**config.mk**
```make
export PLATFORM = asap7
export DESIGN_NAME = and4_vector_sequencer
export DESIGN_NICKNAME = d
export VERILOG_FILES = /design/src/rtl/and4_seq_pkg.sv /design/src/rtl/dwell_timer.sv /design/src/rtl/and4_vector_sequencer.sv
export SDC_FILE = /design/constraint.sdc
export NUM_CORES = 1
export LEC_CHECK = 0
export BUFFER_PORTS_ARGS = -buffer_cell BUFx3_ASAP7_75t_R
export CAP_MARGIN = 25
export CORE_ASPECT_RATIO = 0.9
export CORE_UTILIZATION = 60
export CORNER = TC
export CTS_CLUSTER_DIAMETER = 15
export DETAILED_ROUTE_END_ITERATION = 16
export PLACE_DENSITY = 0.86
export SYNTH_ARGS = -nofsm -noshare
export SYNTH_HDL_FRONTEND = slang
export SYNTH_SLANG_ARGS = --single-unit
```
**constraint.sdc**
```tcl
# times in ps, capacitances in fF
create_clock -name clk -period 700 [get_ports clk]
set_clock_uncertainty 20 [all_clocks]
set_input_delay 140 -clock clk [delete_from_list [all_inputs] [get_ports clk]]
set_output_delay 140 -clock clk [all_outputs]
set_load 3 [all_outputs]
```
**src/rtl/and4_seq_pkg.sv**
```systemverilog
// and4_seq_pkg: shared states, vector constants and reference model for the AND4 sequencer
package and4_seq_pkg;
  typedef enum logic [1:0] {IDLE, DRIVE, FINISH} state_t;
  localparam int N_VEC = 16;
  localparam int VEC_W = 4;
  function automatic logic expected_y(input logic [VEC_W-1:0] vec);
    return &vec;
  endfunction
endpackage

```
**src/rtl/dwell_timer.sv**
```systemverilog
// dwell_timer: wrapping 0..DWELL-1 counter flagging the last cycle of each dwell window
module dwell_timer #(
  parameter int unsigned DWELL = 10,
  parameter int unsigned CNT_W = 8
) (
  input  logic clk,
  input  logic rst_n,
  input  logic clear,
  input  logic enable,
  output logic last
);
  logic [CNT_W-1:0] cnt_q, cnt_d;
  assign last = cnt_q == CNT_W'(DWELL - 1);
  always_comb cnt_d = clear ? '0 : !enable ? cnt_q : last ? '0 : cnt_q + 1'b1;
  always_ff @(posedge clk or negedge rst_n)
    if (!rst_n) cnt_q <= '0;
    else cnt_q <= cnt_d;
endmodule

```
**src/rtl/and4_vector_sequencer.sv**
```systemverilog
// and4_vector_sequencer: sweeps all 16 AND4 input vectors, samples y per dwell window, reports mismatches
module and4_vector_sequencer
  import and4_seq_pkg::*;
#(
  parameter int unsigned DWELL = 10,
  parameter int unsigned CNT_W = 8
) (
  input  logic             clk,
  input  logic             rst_n,
  input  logic             start,
  input  logic             y,
  output logic             a,
  output logic             b,
  output logic             c,
  output logic             d,
  output logic [VEC_W-1:0] vec_idx,
  output logic             busy,
  output logic             done,
  output logic             pass,
  output logic [4:0]       err_cnt
);
  state_t           state_q, state_d;
  logic [VEC_W-1:0] vec_q, vec_d;
  logic [4:0]       err_q, err_d, err_inc;
  logic             pass_q, pass_d;
  logic             last;
  dwell_timer #(.DWELL(DWELL), .CNT_W(CNT_W)) u_timer (
    .clk    (clk),
    .rst_n  (rst_n),
    .clear  (state_q != DRIVE),
    .enable (state_q == DRIVE),
    .last   (last)
  );
  assign busy         = state_q == DRIVE;
  assign done         = state_q == FINISH;
  assign {a, b, c, d} = busy ? vec_q : '0;
  assign vec_idx      = vec_q;
  assign err_cnt      = err_q;
  assign pass         = pass_q;
  assign err_inc      = err_q + 5'(y != expected_y(vec_q));
  always_comb begin
    state_d = state_q;
    vec_d   = vec_q;
    err_d   = err_q;
    pass_d  = pass_q;
    unique case (state_q)
      IDLE: if (start) begin
        state_d = DRIVE;
        vec_d   = '0;
        err_d   = '0;
        pass_d  = 1'b0;
      end
      DRIVE: if (last) begin
        err_d = err_inc;
        if (vec_q == VEC_W'(N_VEC - 1)) begin
          state_d = FINISH;
          pass_d  = err_inc == '0;
        end else vec_d = vec_q + 1'b1;
      end
      FINISH: state_d = IDLE;
      default: state_d = IDLE;
    endcase
  end
  always_ff @(posedge clk or negedge rst_n)
    if (!rst_n) begin
      state_q <= IDLE;
      vec_q   <= '0;
      err_q   <= '0;
      pass_q  <= 1'b0;
    end else begin
      state_q <= state_d;
      vec_q   <= vec_d;
      err_q   <= err_d;
      pass_q  <= pass_d;
    end
endmodule

```
Word-level counts from Yosys, hierarchy flattened --
Index checks and enable logic that the tools add are counted.
Operators by class: add/subtract/negate cells 3, eq/ne operators 10, muxes and demuxes 19, reduce and logical (&&, ||, !) cells 9
Operators with widths (number):
- $mux 8 | 3
- $mux 4 | 4
- $reduce_and 4->1 | 3
- $mux 5 | 2
- $pmux 5 s2 | 1
- $add 8x1->8 const B | 1
- $eq 8x4->1 const B | 1
- $pmux 4 s2 | 1
- $mux 2 | 3
- $ne 2x1->1 const B | 3
- $reduce_and 3->1 | 2
- $add 5x1->5 | 1
- $logic_not 5->1 | 1
- $add 4x1->4 const B | 1
- $eq 4x4->1 const B | 1
- $ne 2x2->1 const B | 2
- $pmux 2 s2 | 1
- $reduce_bool 2->1 | 2
- $mux 1 | 3
- $eq 2x1->1 const B | 1
- $eq 2x2->1 const B | 1
- $logic_not 2->1 | 1
- $pmux 1 s2 | 1
- $ne 1x1->1 | 1
Storage, ports and cells: flip-flop bits (word level) 20

Logic depth before layout (Yosys ltp) --
Gate-level depths: netlist (run 1).
word-level depth 7, mapped depth 6, gate-level depth less buffers 6

By module --
From an unflattened synthesis (run 1), not the netlist that was laid out.
Unflattened totals: cells, all modules 139, area, all modules 18.779 um2
Modules (own cells, without submodules):
- and4_vector_sequencer | instances 1, cells an instance 94, area each 12.247 um2
- dwell_timer | instances 1, cells an instance 45, area each 6.532 um2

Worst setup path after synthesis (run 1) --
OpenSTA, ideal clock, no wires.
kind in2reg, start point input port y, end point register pass_q, in the netlist pass, data arrival time 278.3 ps, data required time 651.6 ps, setup slack 373.3 ps, stages 4, cells stage by stage XOR2x2 > XNOR2x2 > OR5x1 > OAI22x1
Between the ends: longest elaborated chain between the ends 6
RTL lines:
- start: declaration | RTL line and4_vector_sequencer.sv:11 | input logic y,
- $ne 1x1->1 | RTL line and4_vector_sequencer.sv:40 | assign err_inc = err_q + 5'(y != expected_y(vec_q));
- $add 5x1->5 | RTL line and4_vector_sequencer.sv:40
- $logic_not 5->1 | RTL line and4_vector_sequencer.sv:57 | pass_d = err_inc == '0;
- $mux 1 | RTL line and4_vector_sequencer.sv:55 | if (vec_q == VEC_W'(N_VEC - 1)) begin
- $mux 1 | RTL line and4_vector_sequencer.sv:53 | DRIVE: if (last) begin
- $pmux 1 s2 | RTL line and4_vector_sequencer.sv:46 | unique case (state_q)
- end signal: assignment | RTL line and4_vector_sequencer.sv:74 | pass_q <= pass_d;
- end: declaration | RTL line and4_vector_sequencer.sv:25 | logic pass_q, pass_d;
Every way passes these cells. The select of a mux whose other input is x is not followed. A chain may end at the register's enable or synchronous reset.

Final worst setup path (run 1) --
start point register state_q[1], end point output port busy
Between the ends: longest elaborated chain between the ends 1
RTL lines:
- start: declaration | RTL line and4_vector_sequencer.sv:22 | state_t state_q, state_d;
- start signal: assignment | RTL line and4_vector_sequencer.sv:71 | state_q <= state_d;
- $eq 2x1->1 | RTL line and4_vector_sequencer.sv:34 | assign busy = state_q == DRIVE;
- end: declaration | RTL line and4_vector_sequencer.sv:17 | output logic busy,
Every way passes these cells.

==> flow_metrics.tcl, run 1 <==
set metrics [dict create \
    grt_pass1_wl_um 473 \
    p_leak_nw 14.15 \
    cts.clk_slew.worst_paths_ps 34 \
    die_x_um 7.486 \
    worst_pin_slew_ps 78.62 \
    drtIter0Drc 15 \
    wl_per_cell_um 1.513 \
    grt_pass1_vias 1074 \
    grt_overflow 0 \
    r2r_setup_slack_ps 374 \
    areaGrowthSynthToFinish_pct 22.33 \
    cp.arrival_ps 244 \
    place_hpwl_um 215.3 \
    synth_area_um2 16.26 \
    timing.fmax_mhz 2472 \
    ys_types 27 \
    clk_latency_ps 46 \
    cp_max_fo 9 \
    drv_slew 0 \
    critPathCaptureType "output port" \
    irDropWorstVdd_v 0.004072 \
    synthCells 113 \
    synth-seq-cells 20 \
    nets 159 \
    hold_path_class "reg2reg" \
    r2r-end "pass$_DFFE_PN0P_" \
    worst_ep_required_time_ps 540 \
    post_cts_resized 0 \
    synth_area_per_cell_um2 0.1439 \
    io_pins 20 \
    hold_slack_ps 35.79 \
    worstSetupPathType "reg2out" \
    fp.dieArea_um2 51.93 \
    setup_viol 0 \
    dr_total_vias 1180 \
    p_total_w 0.0001551 \
    min_period_over_period_pct 57.78 \
    reg2reg_depth 5 \
    htree_levels 1 \
    grt_use_total_pct 6.942 \
    place.port_buffers 19 \
    cp-start-kind "register" \
    wl_m2_um 114 \
    cts_buffer_depth 2 \
    max_slew_margin_pct 75.43 \
    post-route-min-period_ps 404.5 \
    drc 0 \
    grt_max_degree 21 \
    yosys-top-cells-area "DFFASRHQNx1 47%, AND3x1 5.9%, OA21x2 4.4%, AO21x1 4.3%, INVx1 3.8%" \
    yosys.area.top_type_share_pct 46.64 \
    startpoint "state_q[1]$_DFFE_PN0P_" \
    yosys_warnings 1 \
    clock_sink_count 20 \
    core-area_um2 25.03 \
    drive_gt1_share_pct 29.41 \
    power.density_nw_per_um2 7799 \
    ys_seq_area_share_pct 46.64 \
    hold_violations 0 \
    drtPass1Iterations 3 \
    viasPerCell 6.310 \
    cp-endpoint "busy" \
    cts_setup_buffers 0 \
    maxCapViolations 0 \
    rsz0062_at_grt "false" \
    n_antenna_cell 0 \
    yosysTopAreaCell "DFFASRHQNx1" \
    cts_tree "done" \
    num_rows 17 \
    wl_um 283 \
    cts_inserted_buffers 3 \
    status "completed" \
    finalSetupTns_ps 0 \
    detail-route-antenna-nets 0 \
    fp.dieH_um 6.937 \
    wl_m3_um 130 \
    clock-root-buffer "BUFx2" \
    worstReg2RegStart "vec_idx[0]$_DFFE_PN0P_" \
    ctsHoldBuffers 0 \
    route.m4.wl_um 30 \
    gp_congestion 0.4933 \
    initial_core_util_pct 64.94 \
]
[how the worst min path moves through the flow]
stage                                 from                to  cells past startpoint
after detailed placement  pass$_DFFE_PN0P_  pass$_DFFE_PN0P_                      1
final                     pass$_DFFE_PN0P_  pass$_DFFE_PN0P_                      1
after global routing      pass$_DFFE_PN0P_  pass$_DFFE_PN0P_                      1
after CTS                 pass$_DFFE_PN0P_  pass$_DFFE_PN0P_                      1
after floorplan           pass$_DFFE_PN0P_  pass$_DFFE_PN0P_                      1
after global placement    pass$_DFFE_PN0P_  pass$_DFFE_PN0P_                      1
[routing by layer]
layer / vias up / GRT usage [%] / part of all wire (%)
M1: 454 / - / -
M2: 630 / 16.61 / 40
M3: 87 / 12.87 / 46
M4: 9 / 2.257 / 11
M5: 0 / 2.498 / 2.8
M6: 0 / 0 / 0
M7: - / 0 / 0
[cells in the mapped netlist]
| master | instances |
|---|---|
| OR2x2 | 3 |
| NAND2x1 | 6 |
| OAI22x1 | 1 |
| OA21x2 | 7 |
| BUFx2 | 1 |
| DFFASRHQNx1 | 20 |
| INVx1 | 14 |
| AND2x2 | 3 |
| NOR2x1 | 5 |
| AO21x1 | 8 |
| AO32x1 | 2 |
| OR3x1 | 5 |
| AOI21x1 | 3 |
| OAI21x1 | 4 |
| NAND2x2 | 1 |
| OR4x1 | 3 |
| AND4x1 | 2 |
| NOR3x1 | 1 |
| AND5x2 | 1 |
| OA211x2 | 1 |
| INVx2 | 2 |
| XNOR2x2 | 1 |
| XOR2x2 | 3 |
| OR4x2 | 1 |
| TIEHIx1 | 1 |
| AND3x1 | 11 |
| OR5x1 | 3 |
[kinds of logic after synthesis]
family | synth area share [%]
AO/OA/AOI/OAI | 16.77
XOR/XNOR | 3.946
buffers and inverters | 4.933
flip-flops | 46.64
other | 0.2691
AND/OR/NAND/NOR | 27.44
[cell usage in the layout, fill, tap and decap left out, types with 4 or more instances in the layout]
cell type and n:
OR3x1 5, OAI21x1 4, NAND2x1 6, TIEHIx1 20
NOR2x1 5, AO21x1 8, BUFx3 19, DFFASRHQNx1 20
INVx1 14, OA21x2 7, AND3x1 11
[critical path: stages (launching register included)]
cell         delay (ps)
DFFASRHQNx1          94
NAND2x2              44
INVx2                28
BUFx3                30
[layout make-up]
cell class                      instances  area, um2
Fill cell                             131      5.147
Tie cell                               20     0.8748
Clock buffer                            3     0.2187
Multi-Input combinational cell         75      7.829
Sequential cell                        20      7.582
Timing Repair Buffer                   19      1.662
Tap cell                               34     0.9914
Inverter                               16     0.7290
[report_power, final]
group | total [W] | switching, W | internal (W)
clock network | 0.0000144 | 0.00000990 | 0.00000449
registers | 0.0000547 | 0.0000136 | 0.0000411
logic | 0.0000860 | 0.0000454 | 0.0000407
[state kept, by name (all words and copies together) (netlist names)]
| signal | flops |
|---|---|
| u_timer.cnt_q | 8 |
| pass | 1 |
| err_cnt | 5 |
| state_q | 2 |
| vec_idx | 4 |
[metrics by stage]
stage	util [%]	instance area, um2	setup WS (ps)	instances
final	79.44	19.89	295.5	187
after global routing	79.44	19.89	287.4	187
after CTS	79.44	19.89	296.8	187
after detailed placement	78.57	19.67	352.5	184
after global placement	78.57	19.67	354.4	184
after floorplan	-	17.09	373.3	132
Note: power is estimated with default switching activity, not from simulation.
==> run 2, diff against run 1 <==
- ABC_AREA: not set -> 1
- CORE_UTILIZATION: 60 -> 52
- PLACE_DENSITY: 0.86 -> 0.78
- clock period: 700 -> 330 ps (I/O delays scaled with it)
==> flow_metrics.tcl, run 2 <==
set metrics [dict create \
    status "completed" \
    p_total_w 0.00009739 \
    worst_pin_slew_ps 67.76 \
    htree_levels 1 \
    grt_pass1_vias 1236 \
    io_pins 20 \
    wl_per_cell_um 1.439 \
    max_slew_margin_pct 78.82 \
    synthCells 141 \
    critPathCaptureType "output port" \
    maxCapViolations 0 \
    synth_area_per_cell_um2 0.1343 \
    synthArstFlopShare_pct 100.0 \
    viasPerCell 5.771 \
    clock-root-buffer "BUFx2" \
    cts_tree "done" \
    p_leak_nw 19.74 \
    areaGrowthSynthToFinish_pct 20.02 \
    place_hpwl_um 261.1 \
    drv_slew 0 \
    final_common_cell "BUFx3" \
    final_area_um2 22.73 \
    ys_types 24 \
    synth_ff_type "DFFASRHQNx1" \
    yosys-top-cells-area "DFFASRHQNx1 40%, NAND2x1 7.4%, OAI21x1 6.8%, NOR2x1 6.5%, AND3x1 5.5%" \
    yosysMostFrequentCell "DFFASRHQNx1" \
    nets 189 \
    hold_violations 0 \
    worstSetupPathType "reg2out" \
    placed_area_um2 22.42 \
    largest_reg_flops 8 \
    detail-route-antenna-nets 0 \
    final_cell_mix "22 x BUFx3, 20 x DFFASRHQNx1, 20 x TIEHIx1, 17 x INVx1, 16 x NAND2x1" \
    ys_seq_area_share_pct 40.03 \
    cpMaxStageDelayCell "DFFASRHQNx1" \
    power.density_nw_per_um2 4285 \
    yosysTopAreaCell "DFFASRHQNx1" \
    cp_common_cell "BUFx3" \
    cp_max_fo 4 \
    drtIter0Drc 11 \
    hold_path_class "in2async" \
    timing.fmax_mhz 3209 \
    cp-start-kind "register" \
    place.port_buffers 19 \
    fp.dieArea_um2 64.59 \
    core-area_um2 34.12 \
    n_antenna_cell 0 \
    yosys_warnings 1 \
    cp.arrival_ps 226 \
    place_ws_ps 14.32 \
    fp.dieH_um 7.725 \
    min_period_over_period_pct 94.42 \
    synth-seq-cells 20 \
    cts_buffer_depth 2 \
    cts_inserted_buffers 3 \
    netlist_top_cells_count "20 x DFFASRHQNx1, 17 x INVx1, 16 x NAND2x1, 14 x NOR2x1, 12 x AND3x1" \
    finalSetupTns_ps 0 \
    yosys.area.top_type_share_pct 40.03 \
    cts.clk_slew.worst_paths_ps 32 \
    gp_congestion 0.5005 \
    wl_um 321 \
    grt_max_degree 21 \
    grt_use_total_pct 6.714 \
    clock_sink_count 20 \
    hold_slack_ps 12.92 \
    drive_gt1_share_pct 27.87 \
    path_cells "BUFx3, INVx1, AND3x1, BUFx3" \
    max_stage_delay_ps 75 \
    grt_overflow 0 \
    drc 0 \
    dr_total_vias 1287 \
    synth_area_um2 18.94 \
    setup_ws_ps 18.41 \
    post-route-min-period_ps 311.6 \
    grt_pass1_wl_um 539 \
    die_x_um 8.361 \
    regMostFlops "u_timer.cnt_q" \
    worst_ep_required_time_ps 244 \
    setup_viol 0 \
    num_rows 20 \
    rsz0062_at_grt "false" \
    irDropWorstVdd_v 0.001396 \
    initial_core_util_pct 55.51 \
    drtPass1Iterations 2 \
    clk_latency_ps 46 \
]
## run 2: cell types whose count changed after synthesis, moves of 4 or more
cell	change
NAND2x1	+10
OA21x2	-6
AO21x1	-4
NAND3x1	+5
OAI21x1	+7
NOR2x1	+9
INVx2	+4
## run 2: path summary, 6_finish.rpt
path / cells past startpoint / endpoint / slack, ps / start
worst max-delay path: 4 / d / 18 / vec_idx[0]$_DFFE_PN0P_
max in group asynchronous: 2 / vec_idx[3]$_DFFE_PN0P_ / 257 / rst_n
worst max register to register: 5 / state_q[0]$_DFFE_PN0P_ / 29 / vec_idx[2]$_DFFE_PN0P_
min in group clk: 3 / pass$_DFFE_PN0P_ / 46 / pass$_DFFE_PN0P_
worst min-delay path: 2 / state_q[1]$_DFFE_PN0P_ / 13 / rst_n
worst min register to register: 3 / pass$_DFFE_PN0P_ / 46 / pass$_DFFE_PN0P_
## run 2: repair_timing
| action | in CTS | in global routing |
|---|---|---|
| resized for setup | 0 | 1 |
| setup buffers | 0 | 0 |
| hold buffers | 1 | 0 |
| endpoints found under the setup margin | 0 | 1 |
| hold endpoints to repair | 20 | 0 |
## run 2: cells by family (layout without fill, tap and decap cells)
group	count (synthesis)	after routing	synth area share (%)
and+or+nand+nor	65	65	33.95
xor gates and xnor gates	2	2	1.771
AOI/OAI and AO/OA	26	26	15.40
DFF	20	20	40.03
other	1	20	0.2309
buffers and inverters	27	50	8.622
## run 2: layout make-up
class	count	area, um2
Clock buffer	3	0.2187
Fill cell	172	11.39
Inverter	24	1.196
Multi-Input combinational cell	93	9.696
Sequential cell	20	7.582
Tap cell	40	1.166
Tie cell	20	0.8748
Timing Repair Buffer	23	1.997
## run 2: per-stage QoR
stage | cells | util [%]
finish | 223 | 66.62
global route | 223 | 66.62
CTS | 223 | 66.58
detailed placement | 219 | 65.73
global placement | 219 | 65.73
floorplan | 160 | -
## run 2: metal layers
metal,wire length (um),global-route usage [%]
M2,117,14.71
M3,160,13.63
M4,32,2.750
M5,11,1.920
M6,0,0
M7,0,0
## run 2: critical path: cells and delay by family, from the launching register on
family / cells / cell delay [ps]
flops: 1 / 75
buf+inv: 3 / 73
simple gates: 1 / 30
## run 2: report_power, final
group          internal, W  switching, W  leakage [nW]
clock network   0.00000953     0.0000206         0.205
registers        0.0000489    0.00000141          3.29
logic           0.00000571     0.0000112          16.2
==> run 3, diff against run 2 <==
- REMOVE_ABC_BUFFERS: not set -> 1
==> flow_metrics.tcl, run 3 (synthesis gave the netlist of run 2 again) <==
set metrics [dict create \
    num_rows 20 \
    worst_ep_required_time_ps 244 \
    worstSetupPathType "reg2out" \
    drtIter0Drc 21 \
    drv_slew 0 \
    worst_pin_slew_ps 66.97 \
    clock-root-buffer "BUFx2" \
    htree_levels 1 \
    gp_congestion 0.5058 \
    r2r-end "pass$_DFFE_PN0P_" \
    grt_pass1_wl_um 551 \
    die_x_um 8.361 \
    cts_buffer_depth 2 \
    timing.fmax_mhz 3215 \
    place_hpwl_um 263.2 \
    cts.clk_slew.worst_paths_ps 35 \
    hold_violations 0 \
    place.port_buffers 19 \
    fp.dieArea_um2 64.59 \
    irDropWorstVdd_v 0.001695 \
    nets 189 \
    drtPass1Iterations 3 \
    cts_tree "done" \
    post-route-min-period_ps 311.0 \
    reg2reg_depth 10 \
    post-route-util_pct 67.14 \
    n_antenna_cell 0 \
    clk_latency_ps 47 \
    final_common_cell "BUFx3" \
    cts_inserted_buffers 3 \
    hold_path_class "in2async" \
    dr_total_vias 1321 \
    critPathCaptureType "output port" \
    max_slew_margin_pct 79.07 \
    cts_setup_buffers 0 \
    fill_cells 185 \
    r2r_setup_slack_ps 22 \
    detail-route-antenna-nets 0 \
    maxCapViolations 0 \
    core-area_um2 34.12 \
    setup_viol 0 \
    cp_max_fo 4 \
    final_cell_mix "22 x BUFx3, 20 x DFFASRHQNx1, 20 x TIEHIx1, 17 x INVx1, 16 x NAND2x1" \
    rsz0062_at_grt "false" \
    drc 0 \
    p_leak_nw 19.98 \
    finalSetupTns_ps 0 \
    cp.arrival_ps 225 \
    min_period_over_period_pct 94.25 \
    worstReg2RegStart "vec_idx[2]$_DFFE_PN0P_" \
    regMostFlops "u_timer.cnt_q" \
    areaGrowthSynthToFinish_pct 20.94 \
    power.density_nw_per_um2 4780 \
    viasPerCell 5.897 \
    post-place-cells 219 \
    clock_sink_count 20 \
    wl_um 327 \
    io_pins 20 \
    status "completed" \
    wl_per_cell_um 1.460 \
    fin_cells 224 \
    grt_max_degree 21 \
    grt_overflow 0 \
    largest_reg_flops 8 \
    initial_core_util_pct 55.51 \
    cp-start-kind "register" \
    fp.dieH_um 7.725 \
    grt_pass1_vias 1254 \
    grt_use_total_pct 6.756 \
    drive_gt1_share_pct 28.26 \
]
==> run 3: cell types whose count changed in the layout (fill, tap and decap cells not counted) <==
cell and delta:
BUFx8 +1
==> run 3: how the worst max path moves through the flow <==
stage                                   to                   start
floorplan           vec_idx[0]$_DFFE_PN0P_  state_q[1]$_DFFE_PN0P_
global placement    vec_idx[3]$_DFFE_PN0P_  vec_idx[2]$_DFFE_PN0P_
CTS                 vec_idx[2]$_DFFE_PN0P_  vec_idx[2]$_DFFE_PN0P_
detailed placement  vec_idx[2]$_DFFE_PN0P_  vec_idx[2]$_DFFE_PN0P_
finish                                   d  vec_idx[0]$_DFFE_PN0P_
global route              pass$_DFFE_PN0P_  vec_idx[2]$_DFFE_PN0P_
==> run 3: where the power goes <==
group / total [W] / internal (W) / switching, W
logic: 0.0000170 / 0.00000572 / 0.0000112
registers: 0.0000503 / 0.0000489 / 0.00000146
clock network: 0.0000422 / 0.0000195 / 0.0000227
==> run 3: through the flow <==
| step | power (W) | worst slack [ps] | cell area [um2] | hold WS [ps] |
|---|---|---|---|---|
| 2_1_floorplan | 0.00006354 | 7.699 | 19.33 | 24.84 |
| 3_3_place_gp | 0.00006836 | 18.21 | 22.42 | 46.57 |
| 3_5_place_dp | 0.00006873 | 13.18 | 22.42 | 49.03 |
| 4_1_cts | 0.0001099 | 10.48 | 22.89 | 9.893 |
| 5_1_grt | 0.0001131 | 10.08 | 22.91 | 8.491 |
| 6_report | 0.0001095 | 18.96 | 22.91 | 8.938 |
==> run 3: routing by layer <==
metal	part of all wire [%]	wire length, um	GRT usage [%]	vias up
M5	3.1	10	2.126	0
M1	-	-	-	512
M2	40	130	14.83	733
M6	0	0	0	0
M3	49	160	13.73	62
M4	8.0	26	2.489	14
M7	0	0	0	-
==> run 3: layout make-up <==
type	instances	area [um2]	area share [%]
multi-input cells	93	9.696	42.33
flip-flops and latches	20	7.582	33.10
repair buffers	23	1.997	8.721
inverters	24	1.196	5.220
well taps	40	1.166	5.092
tie cells	20	0.8748	3.819
clock buffers	4	0.3937	1.719
==> run 3: timing repair <==
action	in CTS	in global routing
hold endpoints to repair	20	0
setup endpoints to repair	0	3
hold buffers	1	0
resized for setup	0	1
==> run 3: worst max-delay path: stages (launching register included) <==
cell and delay, ps:
DFFASRHQNx1 76, BUFx3 31, INVx1 20, AND3x1 29
BUFx3 21
